## src/rtl/prbs_check_mc.sv

```systemverilog
// prbs_check_mc: multi-lane PRBS-31 (x^31+x^28+1) link checker with per-lane lock FSM and saturating error counters
//   CLK        clock
//   RSTX       synchronous active-low reset
//   INIT       restart all lanes (IDLE, counters cleared)
//   CLR        clear all error counters, lock state kept
//   DIN        NCH*BW lane words, lane i at DIN[i*BW +: BW], bit BW-1 earliest
//   DIPUSH     per-lane word valid
//   ALIGNED    per-lane word alignment achieved
//   LOCKED     per-lane lock indication
//   ERR_CNT    NCH*CW saturating error counters, lane i at ERR_CNT[i*CW +: CW]
//   ERR_PULSE  per-lane one-cycle error pulse
// Optional macro BIT_ERR_CNT_EN: count bit errors (pipelined popcount) instead of word errors.
module prbs_check_mc #(
  parameter int BW       = 64,
  parameter int NCH      = 2,
  parameter int CW       = 8,
  parameter int LOCK_N   = 4,
  parameter int UNLOCK_N = 4
) (
  input  logic                CLK,
  input  logic                RSTX,
  input  logic                INIT,
  input  logic                CLR,
  input  logic [NCH*BW-1:0]   DIN,
  input  logic [NCH-1:0]      DIPUSH,
  input  logic [NCH-1:0]      ALIGNED,
  output logic [NCH-1:0]      LOCKED,
  output logic [NCH*CW-1:0]   ERR_CNT,
  output logic [NCH-1:0]      ERR_PULSE
);
  typedef enum logic [1:0] {IDLE, SEARCH, LOCK} state_t;
  // Unrolls the recurrence: bits above BW hold the 31-bit state, each lower bit
  // is generated from the bits 31 and 28 positions earlier.
  function automatic logic [BW-1:0] predict(input logic [30:0] st);
    logic [BW+30:0] e;
    e = '0;
    e[BW+30:BW] = st;
    for (int j = BW-1; j >= 0; j--) e[j] = e[j+31] ^ e[j+28];
    return e[BW-1:0];
  endfunction
  for (genvar i = 0; i < NCH; i++) begin : g_lane
    state_t         st_q, st_d;
    logic [30:0]    prbs_q, prbs_d;
    logic           seed_q, seed_d;
    logic [7:0]     good_q, good_d, bad_q, bad_d;
    logic [CW-1:0]  cnt_q, cnt_d;
    logic           locked_q, pulse_q;
    logic [BW-1:0]  din, pred;
    logic           match, err;
    assign din   = DIN[i*BW +: BW];
    assign pred  = predict(prbs_q);
    assign match = din == pred;
    always_ff @(posedge CLK) begin
      if (!RSTX) begin
        st_q     <= IDLE;
        prbs_q   <= '0;
        seed_q   <= 1'b1;
        good_q   <= '0;
        bad_q    <= '0;
        cnt_q    <= '0;
        locked_q <= 1'b0;
        pulse_q  <= 1'b0;
      end else begin
        st_q     <= st_d;
        prbs_q   <= prbs_d;
        seed_q   <= seed_d;
        good_q   <= good_d;
        bad_q    <= bad_d;
        cnt_q    <= cnt_d;
        locked_q <= st_d == LOCK;
        pulse_q  <= err;
      end
    end
    always_comb begin
      st_d = st_q;
      if (INIT || !ALIGNED[i]) st_d = IDLE;
      else if (st_q == IDLE) st_d = SEARCH;
      else if (DIPUSH[i] && st_q == SEARCH && !seed_q && match && good_q == 8'(LOCK_N-1)) st_d = LOCK;
      else if (DIPUSH[i] && st_q == LOCK && !match && bad_q == 8'(UNLOCK_N-1)) st_d = SEARCH;
    end
    // In SEARCH the state follows the received data; in LOCK it free-runs so a
    // single corrupted word does not poison the following predictions.
    always_comb begin
      prbs_d = prbs_q;
      seed_d = seed_q;
      good_d = good_q;
      bad_d  = bad_q;
      err    = 1'b0;
      if (st_d == IDLE) begin
        {seed_d, good_d, bad_d} = {1'b1, 16'd0};
      end else if (DIPUSH[i] && st_q == SEARCH) begin
        prbs_d = din[30:0];
        seed_d = 1'b0;
        good_d = (seed_q || !match) ? 8'd0 : good_q + 8'd1;
        bad_d  = st_d == LOCK ? 8'd0 : bad_q;
      end else if (DIPUSH[i] && st_q == LOCK) begin
        prbs_d = pred[30:0];
        err    = !match;
        bad_d  = match ? 8'd0 : bad_q + 8'd1;
        if (st_d == SEARCH) {seed_d, good_d, bad_d} = {1'b1, 16'd0};
      end
    end
`ifdef BIT_ERR_CNT_EN
    localparam int PW = $clog2(BW+1);
    localparam int SW = CW + PW + 1;
    logic [PW-1:0] pc, pc_q;
    logic          pcv_q;
    logic [SW-1:0] sum;
    always_comb begin
      pc = '0;
      for (int b = 0; b < BW; b++) pc = pc + PW'(din[b] ^ pred[b]);
    end
    // An error seen together with CLR is dropped before it reaches the counter.
    always_ff @(posedge CLK) begin
      if (!RSTX) begin
        pc_q  <= '0;
        pcv_q <= 1'b0;
      end else begin
        pc_q  <= pc;
        pcv_q <= err && !CLR;
      end
    end
    assign sum   = SW'(cnt_q) + SW'(pc_q);
    assign cnt_d = (INIT || CLR) ? '0 : !pcv_q ? cnt_q : (sum > SW'({CW{1'b1}})) ? '1 : sum[CW-1:0];
`else
    assign cnt_d = (INIT || CLR) ? '0 : (err && cnt_q != '1) ? cnt_q + CW'(1) : cnt_q;
`endif
    assign LOCKED[i]           = locked_q;
    assign ERR_PULSE[i]        = pulse_q;
    assign ERR_CNT[i*CW +: CW] = cnt_q;
  end
endmodule

```

## config.mk

```make
export PLATFORM = ihp-sg13g2
export DESIGN_NAME = prbs_check_mc
export DESIGN_NICKNAME = d
export VERILOG_FILES = /design/src/rtl/prbs_check_mc.sv
export SDC_FILE = /design/constraint.sdc
export NUM_CORES = 1
export LEC_CHECK = 0
export ABC_AREA = 1
export BUFFER_PORTS_ARGS = -buffer_cell sg13g2_buf_2
export CORE_MARGIN = 20
export CORE_UTILIZATION = 45
export CTS_BUF_LIST = sg13g2_buf_2
export DETAILED_ROUTE_END_ITERATION = 10
export GPL_TIMING_DRIVEN = 0
export PLACE_DENSITY_LB_ADDON = 0.12
export SYNTH_ARGS = -nofsm -noshare
export SYNTH_HDL_FRONTEND = slang
export SYNTH_SLANG_ARGS = --single-unit
```

## constraint.sdc

```tcl
create_clock -name CLK -period 1.95 [get_ports CLK]
set_input_delay 0.0975 -clock CLK [delete_from_list [all_inputs] [get_ports CLK]]
set_output_delay 0.0975 -clock CLK [all_outputs]
set_load 0.01 [all_outputs]
```

==> Yosys cells after proc, flatten, opt, wreduce, memory -nomap -nowiden <==
Index checks and enable logic that the tools add are counted.
{ "classes": {"add_sub_neg": 6, "n_eq_ne": 18, "n_mux": 42, "n_bitwise": 131, "reduce_logical": 44} }
{ "ops": {"columns": ["cell", "n"], "rows": [
  ["8-bit 2-to-1 mux", 18],
  ["64-bit equality test", 2],
  ["1-bit bitwise XOR", 128],
  ["31-bit 2-to-1 mux", 4],
  ["8-bit by 1-bit adder with 8-bit output (second input constant)", 6],
  ["8-bit by 2-bit equality test with 1-bit output (second input constant)", 4],
  ["1-bit logical AND", 16],
  ["2-bit 2-to-1 mux", 8],
  ["8-bit != test (second input constant)", 2],
  ["1-bit 2-to-1 mux", 12],
  ["2-bit AND reduction", 6],
  ["2-bit by 1-bit equality test with 1-bit output (second input constant)", 4],
  ["2-bit equality test (second input constant)", 4],
  ["2-bit zero test", 4],
  ["2-bit nonzero test", 4],
  ["1-bit zero test", 6],
  ["2-bit OR reduction", 3],
  ["1-bit logical OR", 5],
  ["1-bit NOT", 3],
  ["2-bit by 1-bit != test with 1-bit output (second input constant)", 1],
  ["2-bit != test (second input constant)", 1]
]} }
{ "totals": {"register_bits": 120, "output_inout_bits": 20, "elab_cells": 257} }

==> Longest topological paths before layout <==
Gate-level depths: netlist of the first run.
{ "logic_depth": {"depth_word": 15, "ltp_mapped": 21, "depth_no_buf": 20} }

==> Worst setup path before layout of the first run <==
Ideal clock, no wire load.
{ "synth_timing": {"path_kind": "reg2reg", "start": "register g_lane[0].prbs_q[26]", "end": "register g_lane[0].bad_q[1]", "arrival_ns": 1.592, "required_time_ns": 1.832, "slack_ns": 0.240, "path_stages_with_launch": 19, "path_buffers": 2, "period_less_slack_ns": 1.710, "path_cell_list": "dfrbpq_1 -> buf_8 -> xnor2_1 -> xnor2_1 -> nand2b_2 -> nand2_1 -> nor2_1 -> nand2_2 -> nor2_2 -> nand3_1 -> nand3b_1 -> buf_4 -> nand2_2 -> nand2_2 -> nand2_2 -> inv_4 -> nor2_2 -> nor2b_1 -> nor2b_2"} }
{ "synth_between": {"elab_chain_cells": 15} }
{ "synth_rtl": {"columns": ["element", "line", "text"], "rows": [
  ["start: declaration", "43", "logic [30:0] prbs_q, prbs_d;"],
  ["start signal: assignment", "65", "prbs_q <= prbs_d;"],
  ["1-bit bitwise XOR (3 in a row)", "38", "for (int j = BW-1; j >= 0; j--) e[j] = e[j+31] ^ e[j+28];"],
  ["64-bit equality test (*)", "52", "assign match = din == pred;"],
  ["1-bit zero test", "79", "else if (DIPUSH[i] && st_q == LOCK && !match && bad_q == 8'(UNLOCK_N-1)) st_d = SEARCH;"],
  ["1-bit logical AND (2 in a row)", "79", null],
  ["2-bit 2-to-1 mux", "79", null],
  ["2-bit 2-to-1 mux", "78", "else if (DIPUSH[i] && st_q == SEARCH && !seed_q && match && good_q == 8'(LOCK_N-1)) st_d = LOCK;"],
  ["2-bit 2-to-1 mux", "77", "else if (st_q == IDLE) st_d = SEARCH;"],
  ["2-bit 2-to-1 mux", "76", "if (INIT || !ALIGNED[i]) st_d = IDLE;"],
  ["2-bit by 1-bit equality test with 1-bit output", "100", "if (st_d == SEARCH) {seed_d, good_d, bad_d} = {1'b1, 16'd0};"],
  ["8-bit 2-to-1 mux", "100", null],
  ["8-bit 2-to-1 mux", "96", "end else if (DIPUSH[i] && st_q == LOCK) begin"],
  ["8-bit 2-to-1 mux", "91", "end else if (DIPUSH[i] && st_q == SEARCH) begin"],
  ["end signal: assignment", "59", "bad_q <= '0;"],
  ["end signal: assignment", "68", "bad_q <= bad_d;"],
  ["end: declaration", "45", "logic [7:0] good_q, good_d, bad_q, bad_d;"]
]} }
Every way passes the cells marked *; elsewhere a longest branch is shown, timed or not. The select of a mux whose other input is x is not followed.
A chain may end at the register's enable or synchronous reset.

==> Worst setup path after layout of the first run <==
{ "layout_timing": {"start": "register g_lane[0].prbs_q[22]", "end": "register g_lane[0].prbs_q[2]"} }
{ "layout_between": {"elab_chain_cells": 14} }
{ "layout_rtl": {"columns": ["element", "line", "text"], "rows": [
  ["1-bit bitwise XOR (3 in a row)", "38", null],
  ["64-bit equality test", "52", null],
  ["1-bit zero test", "79", null],
  ["1-bit logical AND (2 in a row)", "79", null],
  ["2-bit 2-to-1 mux", "79", null],
  ["2-bit 2-to-1 mux", "78", null],
  ["2-bit 2-to-1 mux", "77", null],
  ["2-bit 2-to-1 mux", "76", null],
  ["2-bit zero test", "89", "if (st_d == IDLE) begin"],
  ["1-bit NOT (no line)", null, null],
  ["2-bit AND reduction (no line)", null, null]
]} }
Parallel ways exist; a longest one is shown, timed or not. The select of a mux whose other input is x is not followed.

==> results of run 1 <==
-- final timing paths --
path,start,end,slack [ns]
max reg2reg,g_lane[0].prbs_q[22],g_lane[0].prbs_q[2],-0.01
max,g_lane[0].prbs_q[22],g_lane[0].prbs_q[2],-0.01
min,DIN[19],g_lane[0].prbs_q[19],0.04
min reg2reg,g_lane[1].cnt_q[3],g_lane[1].cnt_q[3],0.31
-- registers in the layout (all words and copies together) (netlist names) --
register         count
g_lane.bad_q        16
g_lane.cnt_q        16
g_lane.good_q       16
g_lane.locked_q      2
g_lane.prbs_q       62
g_lane.pulse_q       2
g_lane.seed_q        2
g_lane.st_q          4
-- timing repair --
item | in CTS | in global routing
endpoints found under the setup margin | 71 | 78
setup buffers | 87 | 65
hold endpoints to repair | 65 | 4
hold buffers | 61 | 2
resized for setup | 35 | 90
pin swaps | 30 | 52
-- power by group through the flow --
stage | logic, mW | clock network, mW | registers [mW]
after global placement | 0.488 | 0 | 3.38
after detailed placement | 0.502 | 0 | 3.38
after CTS | 0.591 | 1.21 | 3.34
after global routing | 0.685 | 1.35 | 3.34
final | 0.629 | 1.19 | 3.35
after floorplan | 0.290 | 0 | 3.38
-- logic make-up after synthesis --
group | after synthesis | synth area share (%)
AOI/OAI and AO/OA | 236 | 12.7
and+or+nand+nor | 556 | 26.4
xor gates and xnor gates | 228 | 19.2
other | 1 | 0.0421
buffers and inverters | 181 | 7.53
DFF | 120 | 34.1
-- worst max-delay path: cells and delay by family (launching register included) --
family / cells / cell delay, ns
buffers and inverters: 17 / 1.33
and+or+nand+nor: 1 / 0.07
AOI/OAI and AO/OA: 1 / 0.06
DFF: 1 / 0.19
xor gates and xnor gates: 2 / 0.22
-- metrics by stage --
stage / setup TNS (ns) / hold slack, ns
floorplan: 0 / 0.239
global placement: -2.39 / 0.290
detailed placement: -7.43 / 0.297
CTS: 0 / 0.000522
global route: -2.98 / 0.00273
finish: -0.0112 / 0.0412
-- routing by layer --
layer	GRT usage, %	up-vias	wire length, µm
Metal1	-	5283	-
Metal2	25.6	4498	22600
Metal3	16.9	370	19800
Metal4	0.570	14	2520
Metal5	0	-	159
-- final cells by class --
type	count	area (µm²)
Fill cell	2134	15000
Multi-Input combinational cell	1020	10200
Sequential cell	120	5930
Timing Repair Buffer	399	3930
Tie cell	120	871
Buffer	69	706
Inverter	84	483
Clock buffer	49	445
Clock inverter	8	43.5
-- placed cells by master, fill, tap and decap left out, drive strengths merged --
cell,Yosys,routed
nand2b,23,23
a221oi,8,8
o21ai,89,89
xnor2,185,185
buf,97,454
and2,3,3
a22oi,1,1
dlygate4sd3,0,63
and3,5,5
nand4,3,3
nand2,209,209
tiehi,1,120
nor2b,26,26
nand3,71,71
dfrbpq,120,120
a21oi,138,138
or2,3,3
xor2,43,43
nor4,4,4
nand3b,8,8
inv,84,92
nor3,27,27
nor2,174,174
==> results.py, run 1 <==
metrics = {
    "global_route": {
        "grt-ovfl-total": 0,
        "grt_pass1_vias": 10000,
        "grt_max_degree": 17,
        "antenna_found_initial": 0,
        "grt_pass1_wl_um": 67200,
        "grt_usage_pct": 10.5,
    },
    "synthesis": {
        "synth-seq-area-share_pct": 34.1,
        "synth_area_leaders": "dfrbpq_1 (34%), xnor2_1 (16%), nand2_1 (8.3%)",
        "synth.most_common_cell": "nand2_1",
        "yosysTopAreaCellShare_pct": 34.1,
        "ys_warn_count": 1,
        "synth_area_per_cell_um2": 13.0,
        "ys_types": 32,
        "yosysTopAreaCell": "dfrbpq_1",
        "ys_seq_elements": 120,
        "netlist_area_mm2": 0.0172,
        "synthTopCellsByCount": "nand2_1 (197), xnor2_1 (185), nor2_1 (161)",
        "synth_ff_type": "dfrbpq_1",
        "netlist_instances": 1322,
    },
    "floorplan": {
        "n_tap_cell": 0,
        "die_w_um": 236,
        "fp.dieH_um": 236,
        "die-area_mm2": 0.0556,
        "rows": 51,
        "initial_core_util_pct": 45.8,
        "coreArea_mm2": 0.0377,
        "io_pins": 156,
    },
    "setup_path": {
        "crit_path_max_fanout": 5,
        "path_cells": "buf_8 -> xnor2_1 -> buf_2 -> xnor2_1 -> buf_1 -> buf_1 -> buf_1 -> buf_1 -> buf_1 -> buf_1 -> buf_1 -> buf_1 -> buf_1 -> buf_1 -> buf_1 -> buf_1 -> buf_1 -> buf_1 -> buf_1 -> nand2_1 -> a21oi_2",
        "critPathLaunchType": "register",
        "reg2regPathDepth": 21,
        "worstPathArrival_ns": 2.28,
        "worst-setup-path-type": "register to register",
        "worst_path_max_delay_cell": "dfrbpq_2",
        "crit_top_cell": "buf_1",
        "crit_required_ns": 2.27,
        "end_kind": "register",
        "cp_slowest_stage_delay_ns": 0.19,
    },
    "power": {
        "peakVddDrop_v": 0.00361,
        "p_leak_nw": 1040,
        "power.total_mw": 5.16,
        "switchingPower_mw": 1.02,
        "p_int_mw": 4.15,
        "p_clk_share_pct": 23.0,
        "switching_share_pct": 19.7,
        "pwr-share-comb_pct": 12.2,
        "pwr-share-seq_pct": 64.8,
        "p_per_area_mw_per_mm2": 228,
    },
    "finish": {
        "num_antenna_cells": 0,
        "final_cell_count_no_fill": 1869,
        "drive_gt1_share_pct": 20.4,
        "final_core_util_pct": 60.1,
        "nets": 1999,
        "design_area_mm2": 0.0226,
        "syn_to_final_growth_pct": 31.4,
    },
    "sta": {
        "slew_viol_final": 0,
        "grt_setup_unrepaired": "yes",
        "hold_viol_final": 0,
        "max_slew_margin_pct": 88.1,
        "finalCritPeriodShare_pct": 101,
        "drv_fanout": 1,
        "clock-skew-final_ns": 0.0338,
        "tightestPinTransition_ns": 0.298,
        "final.setup.worst_slack_ns": -0.0112,
        "finalSetupViolations": 1,
        "clock.fmax_mhz": 510,
        "layout_min_cycle_time_ns": 1.96,
    },
    "place": {
        "placed_area_mm2": 0.0198,
        "gp_congestion": 0.513,
        "placedCellCount": 1638,
        "io_buffers": 154,
        "hpwl_um": 34300,
        "pre_cts_ws_ns": -0.304,
    },
    "clock_network": {
        "clk_latency_ns": 0.44,
        "htreeDepth": 5,
        "clockRootBuffer": "buf_2",
        "clock_sinks": 120,
        "cts_tree": "built",
        "clockBufferDepth": 3,
        "cts_made_buffers": 49,
        "cts.clk_slew.worst_paths_ns": 0.07,
    },
    "run_status": {
        "status": "finished, violations left",
        "violations": "max-fanout violations, negative setup slack",
    },
    "run": {
        "maxCapViolations": 0,
    },
    "drt": {
        "wire_per_inst_um": 24.1,
        "drt_iter0_markers": 621,
        "vias_per_cell": 5.44,
        "ant_nets": 0,
        "wl_um": 45100,
        "drt_pass1_iterations": 5,
        "dr_total_vias": 10200,
        "drc": 0,
    },
    "min_path": {
        "hold_path.class": "primary input to register",
        "holdPathStages": 5,
    },
}
(Power assumes the default switching activity.)
==> run 2, diff against run 1 <==
- SKIP_CTS_REPAIR_TIMING: default -> 1
==> results.py, run 2 (synthesized netlist as in run 1, its figures left out) <==
metrics = {
    "setup_path": {
        "path_cells": "buf_4 -> xnor2_1 -> buf_1 -> buf_1 -> nand2_1 -> o21ai_1 -> nor2_1 -> nand2_1 -> nor2_2 -> nand2_2 -> nor2_2 -> nand3_1 -> buf_4 -> nor3_2 -> inv_2 -> nand2_2 -> nand2_2 -> nand2_2 -> buf_8 -> buf_16 -> nand2_1 -> nand2_2 -> nor2_2",
        "reg2regPathDepth": 23,
        "crit_path_max_fanout": 8,
        "crit_required_ns": 2.27,
        "cp_slowest_stage_delay_ns": 0.18,
        "reg2reg_to": "g_lane[1].bad_q[6]",
        "critPathLaunchType": "register",
        "reg2reg_slack_ns": 0.02,
        "worst_path_max_delay_cell": "dfrbpq_1",
        "worstPathArrival_ns": 2.25,
        "crit_top_cell": "nand2_2",
        "worst-setup-path-type": "register to register",
        "end_kind": "register",
        "r2r-start": "g_lane[1].prbs_q[22]",
    },
    "global_route": {
        "grt_pass1_vias": 9445,
        "grt-ovfl-total": 0,
        "grt_usage_pct": 9.94,
        "grt_pass1_wl_um": 63300,
        "grt_max_degree": 17,
        "antenna_found_initial": 0,
    },
    "power": {
        "p_clk_share_pct": 23.0,
        "p_per_area_mw_per_mm2": 232,
        "p_int_mw": 4.14,
        "switchingPower_mw": 1.00,
        "pwr-share-seq_pct": 65.1,
        "peakVddDrop_v": 0.00537,
        "switching_share_pct": 19.5,
        "p_leak_nw": 1060,
        "pwr-share-comb_pct": 11.9,
    },
    "drt": {
        "wl_um": 43700,
        "vias_per_cell": 5.46,
        "ant_nets": 0,
        "wire_per_inst_um": 24.3,
        "drc": 0,
        "drt_iter0_markers": 482,
        "dr_total_vias": 9814,
        "drt_pass1_iterations": 5,
    },
    "sta": {
        "slew_viol_final": 0,
        "hold_viol_final": 0,
        "clock.fmax_mhz": 517,
        "grt_setup_unrepaired": "yes",
        "layout_min_cycle_time_ns": 1.93,
        "clock-skew-final_ns": 0.0283,
        "finalCritPeriodShare_pct": 99.1,
        "finalSetupViolations": 0,
        "max_slew_margin_pct": 87.7,
        "tightestPinTransition_ns": 0.310,
        "drv_fanout": 1,
        "final.setup.worst_slack_ns": 0.0175,
    },
    "clock_network": {
        "cts_tree": "built",
        "htreeDepth": 5,
        "cts_made_buffers": 49,
        "clock_sinks": 120,
        "cts.clk_slew.worst_paths_ns": 0.07,
        "clockRootBuffer": "buf_2",
        "clockBufferDepth": 3,
        "clk_latency_ns": 0.44,
    },
    "finish": {
        "largest_reg_flops": 62,
        "final_common_cell": "buf_2",
        "final_cell_mix": "buf_2 (223), xnor2_1 (185), nand2_1 (180)",
        "drive_gt1_share_pct": 20.7,
        "nets": 1929,
        "syn_to_final_growth_pct": 28.7,
        "num_antenna_cells": 0,
        "final_core_util_pct": 58.9,
        "regMostFlops": "g_lane.prbs_q",
        "final_cell_count_no_fill": 1799,
    },
    "floorplan": {
        "n_tap_cell": 0,
        "rows": 51,
        "die-area_mm2": 0.0556,
        "fp.dieH_um": 236,
        "initial_core_util_pct": 45.8,
        "io_pins": 156,
        "die_w_um": 236,
        "coreArea_mm2": 0.0377,
    },
    "place": {
        "hpwl_um": 34300,
        "placedCellCount": 1638,
        "io_buffers": 154,
        "pre_cts_ws_ns": -0.304,
        "gp_congestion": 0.513,
    },
    "min_path": {
        "hold_path.class": "primary input to register",
        "holdPathStages": 4,
        "min-delay-start": "RSTX",
        "hold_end": "g_lane[0].prbs_q[9]",
    },
    "run_status": {
        "violations": "max-fanout violations",
        "status": "finished, violations left",
    },
    "run": {
        "maxCapViolations": 0,
    },
}
run 2: critical path, delay by kind of cell (launching register included):
kind	cells	cell delay, ns
compound gates	1	0.06
buf+inv	7	0.60
simple gates	14	0.86
xor+xnor	1	0.11
flops	1	0.18
run 2: final cells by class:
class                   instances  area [µm²]
fillers                      2177       15500
multi-input cells            1020       10200
flip-flops and latches        120        5940
repair buffers                328        3440
tie cells                     120         871
plain buffers                  70         758
inverters                      84         475
clock buffers                  49         445
clock inverters                 8        43.5
run 2: how the worst max path moves through the flow:
stage                                     from                  to  depth (start not counted)
final                     g_lane[1].prbs_q[22]  g_lane[1].bad_q[6]                         23
after global routing      g_lane[1].prbs_q[22]  g_lane[1].bad_q[2]                         21
after CTS                 g_lane[1].prbs_q[30]  g_lane[1].bad_q[6]                         19
after detailed placement  g_lane[1].prbs_q[27]  g_lane[1].bad_q[6]                         19
after global placement    g_lane[0].prbs_q[29]  g_lane[0].bad_q[1]                         17
after floorplan           g_lane[0].prbs_q[26]  g_lane[0].bad_q[1]                         18
run 2: per-stage QoR:
step                TNS (ns)  power [mW]  hold slack [ns]  area [µm²]
floorplan                  0        3.67            0.239       18100
global placement       -2.39        3.87            0.290       19500
detailed placement     -7.43        3.89            0.297       19800
CTS                    -9.20        5.05           -0.142       20300
global route           -1.45        5.35          0.00259       22200
finish                     0        5.14           0.0522       22200
run 2: power groups by stage:
stage / Combinational (mW) / Sequential [mW] / Clock (mW)
final: 0.613 / 3.35 / 1.18
after global placement: 0.488 / 3.38 / 0
after CTS: 0.505 / 3.33 / 1.21
after floorplan: 0.290 / 3.38 / 0
after detailed placement: 0.502 / 3.38 / 0
after global routing: 0.667 / 3.34 / 1.35
run 2: routing by layer:
| layer | wire, µm | part of all wire (%) | track usage [%] | vias to the layer above |
|---|---|---|---|---|
| Metal3 | 19800 | 45 | 16.6 | 285 |
| Metal4 | 1650 | 3.8 | 0.0712 | 6 |
| Metal5 | 32 | 0.073 | 0 | - |
| Metal2 | 22300 | 51 | 23.8 | 4382 |
| Metal1 | - | - | - | 5141 |
==> run 3, diff against run 2 <==
- PLACE_DENSITY: default -> 0.7
- PLACE_DENSITY_LB_ADDON: 0.12 -> default
==> results.py, run 3 (synthesized netlist as in run 1, its figures left out) <==
metrics = {
    "global_route": {
        "grt_max_degree": 17,
        "grt_pass1_wl_um": 63300,
        "antenna_found_initial": 0,
        "grt_pass1_vias": 9386,
        "grt_usage_pct": 9.88,
        "grt-ovfl-total": 0,
    },
    "drt": {
        "wl_metal3_um": 18800,
        "vias_per_cell": 5.55,
        "top_layer": "Metal5",
        "dr_total_vias": 9900,
        "drt_iter0_markers": 653,
        "drc": 0,
        "wl_um": 43800,
        "wl_metal2_um": 22200,
        "ant_nets": 0,
        "wl_metal4_um": 2800,
        "wire_per_inst_um": 24.5,
        "drt_pass1_iterations": 5,
    },
    "place": {
        "placed_area_mm2": 0.0198,
        "hpwl_um": 34400,
        "io_buffers": 154,
        "gp_congestion": 0.527,
        "placedCellCount": 1638,
    },
    "setup_path": {
        "critPathLaunchType": "register",
        "critPathBufInv": 4,
        "r2r-start": "g_lane[1].prbs_q[26]",
        "worst-setup-path-type": "register to register",
        "end_kind": "register",
        "reg2regPathDepth": 19,
        "worstPathArrival_ns": 2.35,
        "reg2reg_to": "g_lane[1].bad_q[5]",
        "crit_path_max_fanout": 8,
        "reg2reg_slack_ns": -0.1,
        "worst_path_max_delay_cell": "xnor2_1",
        "cp_top_family": "simple AND/OR/NAND/NOR gates",
        "cp_slowest_stage_delay_ns": 0.24,
        "crit_required_ns": 2.25,
        "path_cells": "buf_8 -> xnor2_1 -> buf_1 -> a21oi_1 -> nor2_1 -> nand2_1 -> nor2_1 -> nand2_1 -> nor2_2 -> nand3_1 -> buf_2 -> nor3_2 -> buf_1 -> nor2_2 -> nand2_2 -> nand3_1 -> nand2_2 -> nand2_1 -> nor2_1",
    },
    "finish": {
        "final_common_cell": "buf_2",
        "final_cell_mix": "buf_2 (229), xnor2_1 (185), nand2_1 (180)",
        "nets": 1913,
        "regMostFlops": "g_lane.prbs_q",
        "design_area_mm2": 0.0219,
        "drive_gt1_share_pct": 20.0,
        "final_core_util_pct": 58.3,
        "largest_reg_flops": 62,
        "syn_to_final_growth_pct": 27.3,
        "final_cell_count_no_fill": 1783,
        "num_antenna_cells": 0,
    },
    "sta": {
        "setup_tns_ns": -0.695,
        "hold_viol_final": 0,
        "clock.fmax_mhz": 488,
        "max_slew_margin_pct": 86.9,
        "clock-skew-final_ns": 0.0318,
        "drv_fanout": 1,
        "slew_viol_final": 0,
        "tightestPinTransition_ns": 0.328,
        "finalSetupViolations": 21,
        "hold_ws_ns": 0.0331,
        "final.setup.worst_slack_ns": -0.0971,
        "layout_min_cycle_time_ns": 2.05,
        "grt_setup_unrepaired": "yes",
        "finalCritPeriodShare_pct": 105,
    },
    "min_path": {
        "holdPathStages": 4,
        "hold_path.class": "primary input to register",
        "min-delay-start": "RSTX",
        "hold_end": "g_lane[0].prbs_q[2]",
    },
    "run_status": {
        "status": "finished, violations left",
        "violations": "max-fanout violations, negative setup slack",
    },
    "floorplan": {
        "die_w_um": 236,
        "fp.dieH_um": 236,
        "die-area_mm2": 0.0556,
        "coreArea_mm2": 0.0377,
        "io_pins": 156,
        "rows": 51,
        "initial_core_util_pct": 45.8,
        "n_tap_cell": 0,
    },
    "run": {
        "maxCapViolations": 0,
    },
    "power": {
        "p_int_mw": 4.13,
        "p_leak_nw": 1080,
        "p_clk_share_pct": 23.2,
        "switchingPower_mw": 1.00,
        "pwr-share-comb_pct": 11.6,
        "pwr-share-seq_pct": 65.2,
        "peakVddDrop_v": 0.00550,
        "p_per_area_mw_per_mm2": 234,
        "switching_share_pct": 19.5,
    },
    "clock_network": {
        "clk_latency_ns": 0.44,
        "cts_made_buffers": 49,
        "cts.clk_slew.worst_paths_ns": 0.07,
        "htreeDepth": 5,
        "cts_tree": "built",
        "clockBufferDepth": 3,
        "clock_sinks": 120,
        "clockRootBuffer": "buf_2",
    },
}
[run 3: cell types whose count changed in the layout (fill, tap and decap cells not counted), moves of 2 or more]
cell      before  now
buf_1        130  115
nor2b_2        9   15
nor2b_1       17   11
dfrbpq_1      88  100
dfrbpq_2      32   20
nor2_1       137  148
inv_1         86   84
nor2_2        37   26
buf_8         18   12
buf_2        223  229
[run 3: metrics by stage]
step	setup WS [ns]	power (mW)
after floorplan	0.240	3.67
after global routing	-0.237	5.32
after global placement	-0.141	3.86
after CTS	-0.308	5.03
final	-0.0971	5.13
after detailed placement	-0.283	3.88
[run 3: power groups by stage]
stage / Clock (mW) / Combinational [mW] / Sequential (mW)
finish: 1.19 / 0.596 / 3.35
global route: 1.33 / 0.650 / 3.34
CTS: 1.20 / 0.502 / 3.33
detailed placement: 0 / 0.499 / 3.39
global placement: 0 / 0.480 / 3.38
floorplan: 0 / 0.290 / 3.38
[run 3: worst register-to-register path: stages, from the launching register on]
cell	delay (ns)
dfrbpq_1	0.20
buf_8	0.08
xnor2_1	0.24
buf_1	0.15
a21oi_1	0.05
nor2_1	0.08
nand2_1	0.06
nor2_1	0.07
nand2_1	0.07
nor2_2	0.07
nand3_1	0.11
buf_2	0.13
nor3_2	0.11
buf_1	0.10
nor2_2	0.03
nand2_2	0.09
nand3_1	0.13
nand2_2	0.05
nand2_1	0.05
nor2_1	0.07
[run 3: area by class of cell]
class | instances | area [µm²]
clock buffer | 49 | 445
buffer | 69 | 684
inverter | 84 | 483
clock inverter | 8 | 43.5
fill | 2183 | 15700
tie | 120 | 871
multi-input combinational | 1020 | 10200
sequential | 120 | 5910
timing repair buffer | 313 | 3300
[run 3: worst max path at each step]
stage	from	end	slack [ns]	cells after the start
6_report	g_lane[1].prbs_q[26]	g_lane[1].bad_q[5]	-0.1	19
5_1_grt	g_lane[1].prbs_q[26]	g_lane[1].bad_q[5]	-0.24	19
4_1_cts	g_lane[1].prbs_q[27]	g_lane[1].bad_q[5]	-0.31	19
3_5_place_dp	g_lane[1].prbs_q[27]	g_lane[1].bad_q[6]	-0.28	19
3_3_place_gp	g_lane[0].prbs_q[22]	g_lane[0].bad_q[3]	-0.14	18
2_1_floorplan	g_lane[0].prbs_q[26]	g_lane[0].bad_q[1]	0.24	18
[run 3: layer usage]
layer / vias to the layer above / global-route usage (%)
Metal2: 4390 / 24.4
Metal3: 393 / 15.7
Metal4: 2 / 0.348
Metal1: 5115 / -
Metal5: - / 0
